`src/rtl/demux8way_16bit_reg.sv`:
```
// demux8way_16bit_reg: routes one 16-bit word per handshake into one of
// eight held channels (A..H), each with its own valid flag and consumer ack.
//
// Ports:
//   clk, rst_n         clock, async active-low reset
//   in, in_valid       producer word and its valid
//   in_ready           target channel is empty (never depends on in_valid)
//   select             target channel when AUTO_SELECT=0 (0=A .. 7=H)
//   outA..outH         channel holding registers
//   out_valid, out_ack per-channel occupied flag / consumer take
//   ptr                round-robin pointer (stays 0 when AUTO_SELECT=0)
//   xfer_count         accepted words, modulo 2^CNT_W
module demux8way_16bit_reg #(
  parameter bit AUTO_SELECT = 1'b0,
  parameter int CNT_W       = 8
) (
  input  logic             clk,
  input  logic             rst_n,
  input  logic [15:0]      in,
  input  logic [2:0]       select,
  input  logic             in_valid,
  output logic             in_ready,
  output logic [15:0]      outA,
  output logic [15:0]      outB,
  output logic [15:0]      outC,
  output logic [15:0]      outD,
  output logic [15:0]      outE,
  output logic [15:0]      outF,
  output logic [15:0]      outG,
  output logic [15:0]      outH,
  output logic [7:0]       out_valid,
  input  logic [7:0]       out_ack,
  output logic [2:0]       ptr,
  output logic [CNT_W-1:0] xfer_count
);

  logic [7:0][15:0]  regs;
  logic [7:0]        vld;
  logic [2:0]        ptr_q;
  logic [CNT_W-1:0]  cnt_q;
  logic [2:0]        tgt;
  logic [7:0]        tgt_oh;
  logic              acc;

  assign tgt      = AUTO_SELECT ? ptr_q : select;
  assign tgt_oh   = 8'b1 << tgt;
  assign in_ready = ~vld[tgt];
  assign acc      = in_valid & in_ready;

  // Data only moves on accept; consumption just drops the valid flag.
  always_ff @(posedge clk or negedge rst_n) begin
    if (!rst_n) begin
      regs <= '0;
    end else if (acc) begin
      regs[tgt] <= in;
    end
  end

  // Ack and accept never hit the same channel: ready is low while valid.
  always_ff @(posedge clk or negedge rst_n) begin
    if (!rst_n) begin
      vld <= '0;
    end else begin
      vld <= (vld & ~out_ack) | (acc ? tgt_oh : 8'h00);
    end
  end

  always_ff @(posedge clk or negedge rst_n) begin
    if (!rst_n) begin
      cnt_q <= '0;
    end else if (acc) begin
      cnt_q <= cnt_q + CNT_W'(1);
    end
  end

  // Pointer only advances on accept, so a stall never skips a channel.
  always_ff @(posedge clk or negedge rst_n) begin
    if (!rst_n) begin
      ptr_q <= '0;
    end else if (AUTO_SELECT && acc) begin
      ptr_q <= ptr_q + 3'd1;
    end
  end

  assign outA       = regs[0];
  assign outB       = regs[1];
  assign outC       = regs[2];
  assign outD       = regs[3];
  assign outE       = regs[4];
  assign outF       = regs[5];
  assign outG       = regs[6];
  assign outH       = regs[7];
  assign out_valid  = vld;
  assign ptr        = ptr_q;
  assign xfer_count = cnt_q;

endmodule

```
`config.mk`:
```
export PLATFORM = asap7
export DESIGN_NAME = demux8way_16bit_reg
export DESIGN_NICKNAME = d
export VERILOG_FILES = /design/src/rtl/demux8way_16bit_reg.sv
export SDC_FILE = /design/constraint.sdc
export NUM_CORES = 1
export LEC_CHECK = 0
export ABC_AREA = 1
export BUFFER_PORTS_ARGS = -buffer_cell BUFx2_ASAP7_75t_R
export CAP_MARGIN = 20
export CORE_MARGIN = 1
export CORE_UTILIZATION = 43
export CORNER = TC
export CTS_CLUSTER_SIZE = 30
export DETAILED_ROUTE_END_ITERATION = 16
export PLACE_DENSITY_LB_ADDON = 0.12
export SLEW_MARGIN = 40
export SYNTH_ARGS = -nofsm -noshare
export SYNTH_HDL_FRONTEND = slang
export SYNTH_SLANG_ARGS = --single-unit
```
`constraint.sdc`:
```
# times in ps, capacitances in fF
create_clock -name clk -period 276 [get_ports clk]
set_input_delay 27.6 -clock clk [delete_from_list [all_inputs] [get_ports clk]]
set_output_delay 27.6 -clock clk [all_outputs]
set_load 5 [all_outputs]
```
==> results of run 1 <==
-- sequential cells by signal, summed over array words and instances (netlist names) --
register / flops
outA: 16
outB: 16
outC: 16
outD: 16
outE: 16
outF: 16
outG: 16
outH: 16
out_valid: 8
xfer_count: 8
-- worst max-delay path: stages (launching register included) --
cell	delay, ps
DFFASRHQNx1	64
BUFx3	26
INVx3	8
NAND2x1	9
AOI21x1	15
OAI21x1	17
NAND3x2	34
BUFx6f	30
BUFx6f	19
BUFx12f	18
OAI21x1	15
NAND2x2	12
-- timing repair --
item,in CTS,in global routing
endpoints found under the setup margin,63,138
setup buffers,10,5
hold buffers,47,1
endpoints found under the hold margin,162,1
cloned,10,8
gates resized for setup,46,62
pin swaps,20,57
-- metal layers --
layer | part of all wire | up-vias
M1 | - | 3158
M2 | 0.39 | 5012
M3 | 0.49 | 506
M4 | 0.092 | 102
M5 | 0.030 | 0
M6 | 0 | 0
M7 | 0 | -
-- cell usage after synthesis --
library cell,n
BUFx3,8
AND3x1,3
NAND3x1,66
TIELOx1,1
AND2x4,1
OAI21x1,137
XOR2x2,5
NAND3x2,1
BUFx4,2
BUFx6f,15
OAI22x1,4
BUFx2,26
NOR2x1,15
INVx2,8
AO21x1,4
DFFASRHQNx1,144
INVx4,1
BUFx12f,18
AND4x1,4
NAND2x2,123
NAND2x1,88
NOR2x2,3
AND2x2,2
AOI21x1,9
INVx1,150
TIEHIx1,1
-- report_power, final --
| group | total (mW) | switching (mW) | internal, mW |
|---|---|---|---|
| clock network | 0.567 | 0.263 | 0.304 |
| logic | 1.07 | 0.698 | 0.374 |
| registers | 0.724 | 0.0469 | 0.677 |
| total | 2.36 | 1.01 | 1.36 |
-- per-stage QoR --
stage / hold slack [ps] / area [sq um] / worst slack (ps)
after CTS: 2.501 / 162.6 / -16.81
after floorplan: 6.437 / 135.9 / 0.6680
final: 6.431 / 168.8 / -17.52
after global placement: 40.76 / 148.9 / -7.765
after detailed placement: 40.98 / 148.9 / -11.12
after global routing: 3.783 / 168.8 / -26.68
-- kinds of logic after synthesis --
family | count (synthesis)
other | 2
AO/OA/AOI/OAI | 154
XOR/XNOR | 5
buffers and inverters | 228
AND/OR/NAND/NOR | 306
flip-flops | 144
-- layout make-up --
cell class	instances	area [sq um]	area share
Multi-Input combinational cell	465	62.15	0.3682
Clock inverter	11	1.006	0.005960
Tap cell	126	3.674	0.02177
Tie cell	147	6.430	0.03809
Inverter	159	7.159	0.04241
Clock buffer	20	3.820	0.02263
Sequential cell	144	54.59	0.3234
Timing Repair Buffer	304	29.96	0.1775
-- worst min-delay path by stage --
stage               startpoint            end  slack (ps)  depth (start not counted)
finish                   rst_n  xfer_count[4]           6                          4
global route             rst_n        outH[0]           4                          4
CTS                      rst_n        outH[0]           3                          4
detailed placement  out_ack[0]   out_valid[0]          41                          2
global placement    out_ack[0]   out_valid[0]          41                          2
floorplan                rst_n        outA[0]           6                          0
==> run summary, run 1 <==
Status: finished, violations left
Failing checks: negative setup slack
Fmax achieved: 3407 MHz
Worst r2r src: out_valid[1]
Largest family of logic cells by synthesized area: simple AND/OR/NAND/NOR gates
GRT Total Usage: 0.09918
DRT Wirelength: 3.012 mm
DR pass1 iterations: 4
Root Buffer: BUFx4
Crit path required time: 340 ps
Max Cap Viol: 0
Worst setup startpoint: out_valid[1]
Initial DRC count: 186
Setup TNS: -931.2 ps
Clk_skew: 6.162 ps
Simple-gate share of the synthesized area: 0.3031
First-pass GRT wire length: 4.510 mm
Commonest non-fill, non-tap cell in the layout: BUFx2
Reg2Reg Setup Slack: -18 ps
Share of layout cells above drive strength 1: 0.4136
Worst-path clk slew: 17 ps
DRC errors left: 0
Mapped cell area: 129.5 sq um
Final Slew Violations: 0
# rows: 63
GPL Wtd Cong: 0.5292
Core footprint: 293.9 sq um
WS Path Type: reg -> reg
Number of diodes: 0
Critical Path End: outG[12]
M2 Track Usage GR: 0.2369
Area growth syn-to-layout: 30.33%
R2R depth: 11
Commonest cells after routing, fill and taps aside: 219 x BUFx2, 148 x INVx1, 144 x DFFASRHQNx1, 144 x TIEHIx1, 137 x OAI21x1
H-tree depth: 4
Vias post-DR: 8778
Die Area: 374.6 sq um
RSZ-0062 raised after global routing: yes
Endpoints failing hold: 0
Starting Density: 0.4406
Overall Power: 2.364 mW
Die H: 19.35 um
Sequential cell area fraction in the yosys report: 0.4215
Max Buffers Root-to-Sink: 2
Post-Syn Instances: 839
Post-synthesis adder-cell area fraction: 0
Hold crit path type: in -> async
Synthesized flop and latch total: 144
Fin crit share: 1.063
Peak supply drop: 5822 uV
Xor/xnor cell area share of the yosys netlist: 0.006192
WL/cell: 2.189 um
Max-slew headroom: 0.5258
Final HPWL DP: 2.020 mm
Grt ovf: 0
Fill cells: 1607
Post-synthesis compound-gate area fraction: 0.1387
Nets: 1268
Crit-path max FO: 8
Static leakage: 121.3 nW
Chip width: 19.35 um
Yosys cell types: 26
Synth top area cells: DFFASRHQNx1 42%, NAND2x2 14%, OAI21x1 12%
Clock buffer count from CTS: 17
Detail Route M3 WL: 1.467 mm
CTS tree: done
Worst setup EP type: flip-flop
Worst Max-Slew Pin Slew: 151.8 ps
Syn Area/Cell: 0.1544 sq um
M4 Usage GRT: 0.03192
Final core utilization: 0.5743
Final ANT Viol Nets: 0
Drt via density: 6.379
Cell count after placement: 1267
Synth area leader: DFFASRHQNx1
Worst setup margin: -17.52 ps
Min Tclk post-route: 293.5 ps
Startpoint types: flip-flop
Vias in the first global route: 8001
Non-filler instance count after layout: 1376
Clock latency on the worst-skew pair: 86 ps
Wl on M2: 1.178 mm
Reg-to-Reg End: outG[12]
GR Layer Usage M3: 0.1948
Wire length on M4: 276 um
Clock sink total: 144
Io pins: 178
Port buffer count: 174
Yosys warns: 1
Worst EP arrival: 358 ps
# setup viols final: 129
Pin count of the biggest net entering global routing: 45
Top Usage Layer GRT: M2
Power Dens Cells: 14010 nW/um^2
Top-area cell type share of the netlist area: 0.4215
No activity file was read; power rests on OpenSTA's default activity.
==> run 2, diff against run 1 <==
CORE_MARGIN = 1.2   (was 1)
==> run 2 against run 1 <==
The flow still finishes with violations (negative setup slack); flip-flop and latch count stayed put; die area is 4.2% higher; cell area is 2.3% higher; worst hold slack worse by 0.75 ps; combinational power hardly changed; non-clock buffer count is 8 higher; global-route usage is 0.36 points lower; sequential share of layout area is 0.74 points lower; sequential power hardly changed; total power is 0.72% higher; largest cell class unchanged.
==> run summary, run 2 (synthesis results as in run 1) <==
Worst setup margin: -17.00 ps (+0.5202 ps)
Startpoint types: flip-flop
Endpoints failing hold: 0 (unchanged)
Sequential power share: 0.304 (-0.002)
Vias post-DR: 8681 (-1.1%)
Die H: 19.75 um (+2.1%)
Root Buffer: BUFx4
Area growth syn-to-layout: 33.38%
Comb pwr share: 0.460 (+0.006)
Grt ovf: 0 (unchanged)
Design area: 172.7 sq um (+2.3%)
# setup viols final: 104 (-19%)
Core footprint: 293.9 sq um (unchanged)
DR pass1 iterations: 4 (unchanged)
Pin count of the biggest net entering global routing: 35 (-22%)
Failing checks: negative setup slack
H-tree depth: 4 (unchanged)
Worst setup EP type: flip-flop
WL/cell: 2.213 um (+1.1%)
Port buffer count: 174 (unchanged)
Hold crit path type: in -> async
First-pass GRT wire length: 4.567 mm (+1.3%)
CTS tree: done
WS Path Type: reg -> reg
Final Slew Violations: 0 (unchanged)
Worst Max-Slew Pin Slew: 145.8 ps (-5.945 ps)
GPL Wtd Cong: 0.5230 (-1.2%)
Peak supply drop: 5901 uV (+1.4%)
Final HPWL DP: 2.094 mm (+3.6%)
Worst-path clk slew: 18 ps (about the same)
Static leakage: 124.2 nW (+2.4%)
Fin crit share: 1.062 (-0.001885)
DRT Wirelength: 3.065 mm (+1.8%)
Crit-path max FO: 14 (+6)
Reg2Reg Setup Slack: -17 ps (about the same)
Max Buffers Root-to-Sink: 2 (unchanged)
Drt via density: 6.268 (-1.7%)
Clock buffer count from CTS: 17 (unchanged)
Crit path required time: 341 ps (about the same)
Clock latency on the worst-skew pair: 86 ps (about the same)
Worst EP arrival: 358 ps (about the same)
# rows: 63 (unchanged)
RSZ-0062 raised after global routing: yes
Power Dens Cells: 13780 nW/um^2 (-1.6%)
Share of layout cells above drive strength 1: 0.4384 (+0.02484)
Commonest cells after routing, fill and taps aside: 218 x BUFx2, 148 x INVx1, 144 x DFFASRHQNx1, 144 x TIEHIx1, 137 x OAI21x1
Placement-stage cell area: 150.0 sq um (+0.72%)
Chip width: 19.75 um (+2.1%)
Clock Power Share: 0.236 (-0.004)
Io pins: 178 (unchanged)
Overall Power: 2.381 mW (+0.72%)
Clock sink total: 144 (unchanged)
Vias in the first global route: 7990 (-0.14%)
Number of diodes: 0 (unchanged)
GRT Total Usage: 0.09554 (-0.003632)
Initial DRC count: 114 (-39%)
Die Area: 390.2 sq um (+4.2%)
Status: finished, violations left
Min Tclk post-route: 293.0 ps (-0.5202 ps)
Max-slew headroom: 0.5443 (+0.01858)
Sw frac: 0.4329 (+0.006466)
Final ANT Viol Nets: 0 (unchanged)
Internal: 1.350 mW (-0.42%)
Nets: 1276 (+0.63%)
DRC errors left: 0 (unchanged)
Fmax achieved: 3413 MHz (+0.18%)
Switching pwr: 1.031 mW (+2.2%)
Max Cap Viol: 0 (unchanged)
Commonest non-fill, non-tap cell in the layout: BUFx2
Clk_skew: 6.590 ps (+0.4281 ps)
Starting Density: 0.4406 (unchanged)
==> run 2: cell types whose count changed in the layout (fill, tap and decap cells not counted), sizes merged <==
| cell | previous run | this run |
|---|---|---|
| BUF | 324 | 332 |
| INV | 170 | 171 |
==> run 2: per-layer routing <==
layer | vias to the layer above | global-route usage | wire length [um]
M5 | 0 | 0.02091 | 85
M4 | 103 | 0.02975 | 255
M1 | 3147 | - | -
M2 | 4988 | 0.2224 | 1207
M3 | 443 | 0.1940 | 1516
M6 | 0 | 0 | 0
M7 | - | 0 | 0
==> run 2: through the flow <==
stage / cells / hold slack [ps] / utilization / setup slack (ps) / setup TNS (ps)
final: 1385 / 5.679 / 0.5877 / -17.00 / -1037
after detailed placement: 1276 / 40.53 / 0.5103 / -11.27 / -315.7
after CTS: 1373 / 5.169 / 0.5526 / -19.05 / -566.4
after global routing: 1385 / 4.626 / 0.5877 / -29.80 / -2632
after floorplan: 984 / 6.437 / - / 0.6680 / 0
after global placement: 1276 / 41.36 / 0.5103 / -8.746 / -226.1
==> run 2: what timing repair did <==
item | CTS | global route
gates resized for setup | 37 | 102
pin swaps | 27 | 50
setup buffers | 10 | 5
endpoints found under the setup margin | 58 | 140
hold endpoints to repair | 145 | 1
hold buffers | 47 | 1
cloned | 8 | 9
==> run 2: critical path, stage by stage, from the launching register on <==
cell	delay, ps
DFFASRHQNx1	66
NOR2x1	21
INVx1	13
AOI21x1	17
OAI21x1	18
NAND3x2	30
BUFx6f	28
BUFx12f	19
BUFx12f	23
OAI21x1	16
NAND2x2	14
==> run 2: final timing paths <==
check                      cells past startpoint             to     startpoint
min                                            4        outA[9]          rst_n
max reg2reg                                   10        outH[2]   out_valid[6]
min in group clk                               4       outH[15]         in[15]
max in group asynchronous                      4       outB[12]          rst_n
min reg2reg                                    1  xfer_count[6]  xfer_count[6]
max                                           10        outH[2]   out_valid[6]
==> run 2: cell type report <==
type,count,area (sq um)
fill,1615,121.2
inverter,159,7.144
timing repair buffer,312,30.46
tie,147,6.430
sequential,144,54.59
multi-input combinational,465,65.71
tap,126,3.674
clock buffer,20,3.689
clock inverter,12,1.050
==> run 2: power by group through the flow <==
stage               logic [mW]  registers, mW  clock network, mW
floorplan                0.799          0.734                  0
global placement          1.02          0.734                  0
detailed placement        1.03          0.735                  0
CTS                       1.06          0.724              0.568
global route              1.15          0.729              0.592
finish                    1.10          0.723              0.563
==> run 3, diff against run 2 <==
CTS_BUF_LIST = BUFx4_ASAP7_75t_R BUFx8_ASAP7_75t_R   (was default)
==> run 3 against run 2 <==
The flow still finishes with violations (negative setup slack); via count shrank 0.66%; final cell count down 0.36%; die area is the same; worst hold slack lost 2.7 ps; core utilization down 2.9 points; fmax rose by 1.0%; wire length is 1.8% lower; flip-flop and latch count is the same; clock skew shrank 0.22 ps; combinational power down 4%; non-clock buffer count is 5 lower; clock power down 9.9%; largest cell class unchanged; largest power group unchanged; highest routed layer unchanged.
==> run summary, run 3 (synthesis results as in run 1) <==
Worst setup margin: -13.96 ps (+3.036 ps)
Max-slew headroom: 0.6258 (+0.08144)
# setup viols final: 118 (+13%)
Worst hold slack: 2.987 ps (-2.692 ps)
Startpoint types: flip-flop
Drt via density: 6.249 (-0.30%)
Max Cap Viol: 0 (unchanged)
Worst setup EP type: flip-flop
RSZ-0062 raised after global routing: yes
Fin crit share: 1.051 (-0.01100)
Chip width: 19.75 um (unchanged)
DRC errors left: 0 (unchanged)
Worst-path clk slew: 20 ps (+3 ps)
Number of diodes: 0 (unchanged)
Worst Hold End: outG[14]
Clk_skew: 6.368 ps (-0.2224 ps)
Crit path required time: 336 ps (-5 ps)
Endpoints failing hold: 0 (unchanged)
H-tree depth: 4 (unchanged)
Initial DRC count: 150 (+32%)
Final HPWL DP: 2.094 mm (unchanged)
Power Dens Cells: 13920 nW/um^2 (+0.96%)
Reg-to-Reg End: outB[8]
Area growth syn-to-layout: 26.79%
Final core utilization: 0.5587 (-0.02902)
Clock latency on the worst-skew pair: 81 ps (-4 ps)
Overall Power: 2.285 mW (-4.0%)
CP top delay family: simple AND/OR/NAND/NOR gates
Worst Hold Path Cells: 3
Nets: 1271 (-0.39%)
WL/cell: 2.182 um (-1.4%)
Non-filler instance count after layout: 1380 (-0.36%)
Root Buffer: BUFx4
Grt ovf: 0 (unchanged)
Commonest non-fill, non-tap cell in the layout: BUFx2
Clock buffer count from CTS: 17 (unchanged)
Status: finished, violations left
Worst Max-Slew Pin Slew: 119.8 ps (-26.06 ps)
Clock sink total: 144 (unchanged)
Crit-path max FO: 29 (+15)
Final Slew Violations: 0 (unchanged)
DR pass1 iterations: 3 (-1)
WS Path Type: reg -> reg
Io pins: 178 (unchanged)
GPL Wtd Cong: 0.5230 (unchanged)
Reg2Reg Setup Slack: -14 ps (+3 ps)
Fmax achieved: 3449 MHz (+1.0%)
Cell count after placement: 1276 (unchanged)
Peak supply drop: 5596 uV (-5.2%)
Max Buffers Root-to-Sink: 2 (unchanged)
CTS tree: done
Slowest cell delay on critical path: 67 ps (about the same)
Final ANT Viol Nets: 0 (unchanged)
# rows: 63 (unchanged)
Pin count of the biggest net entering global routing: 35 (unchanged)
Vias post-DR: 8624 (-0.66%)
Die H: 19.75 um (unchanged)
Cell-by-cell trace of the critical path: NOR2x1 > INVx1 > AOI21x1 > OAI21x1 > NAND3x2 > BUFx24 > OAI21x1 > NAND2x2
Hold crit path type: in -> reg
Slowest-stage cell, CP: DFFASRHQNx1
Most used cell, CP: OAI21x1
Share of layout cells above drive strength 1: 0.3955 (-0.04291)
Port buffer count: 174 (unchanged)
Setup TNS: -757.2 ps (+279.9 ps)
Worst r2r src: out_valid[6]
Die Area: 390.2 sq um (unchanged)
Worst path bufs/invs: 2 (-2)
Core footprint: 293.9 sq um (unchanged)
R2R depth: 8 (-2)
DRT Wirelength: 3.011 mm (-1.8%)
Commonest cells after routing, fill and taps aside: 219 x BUFx2, 148 x INVx1, 144 x DFFASRHQNx1, 144 x TIEHIx1, 137 x OAI21x1
Starting Density: 0.4406 (unchanged)
Min Tclk post-route: 290.0 ps (-3.036 ps)
First-pass GRT wire length: 4.488 mm (-1.7%)
Failing checks: negative setup slack
Hold Crit Start: in[14]
Static leakage: 116.0 nW (-6.6%)
GRT Total Usage: 0.09385 (-0.001689)
Vias in the first global route: 7873 (-1.5%)
Worst EP arrival: 350 ps (-8 ps)
run 3: power by group:
part | total (mW) | internal (mW) | switching, mW
Combinational | 1.06 | 0.367 | 0.689
Clock | 0.507 | 0.247 | 0.260
Sequential | 0.722 | 0.676 | 0.0461
run 3: how the worst max path moves through the flow:
stage                  from        to  slack, ps  depth (start not counted)
6_report       out_valid[6]   outB[8]        -14                          8
5_1_grt        out_valid[5]  in_ready        -23                          6
4_1_cts        out_valid[5]  in_ready        -14                          6
3_5_place_dp      select[0]  outB[12]        -11                         10
3_3_place_gp      select[0]  outB[13]         -9                         10
2_1_floorplan  out_valid[2]   outA[0]        0.7                          9
run 3: repair_timing:
action / CTS / global route
pin swaps: 8 / 64
setup buffers: 9 / 5
resized for setup: 16 / 45
hold endpoints to repair: 101 / 8
hold buffers: 41 / 9
gates cloned: 2 / 10
endpoints found under the setup margin: 52 / 140
run 3: layer usage:
layer  wire length [um]  vias up  global-route usage  part of all wire
M1                    -     3186                   -                 -
M2                 1187     4879              0.2175              0.39
M3                 1481      459              0.1906              0.49
M4                  253      100             0.02985             0.084
M5                   89        0             0.02091             0.030
M6                    0        0                   0                 0
M7                    0        -                   0                 0
run 3: through the flow:
step	setup WS, ps	instance area [sq um]
2_1_floorplan	0.6680	135.9
3_3_place_gp	-8.746	150.0
3_5_place_dp	-11.27	150.0
4_1_cts	-14.39	159.5
5_1_grt	-23.24	164.2
6_report	-13.96	164.2
run 3: worst min-delay path, cell delays in order:
cell and delay (ps):
BUFx2 35, NAND2x1 26, NAND2x2 8
run 3: final cells by class:
cell class                 instances  area, sq um
clock buffer                      20        3.281
clock inverter                    12        1.050
inverter                         159        7.144
multi-input combinational        465        59.05
timing repair buffer             307        29.00
tie                              147        6.430
fill                            1633        129.7
sequential                       144        54.59
tap                              126        3.674
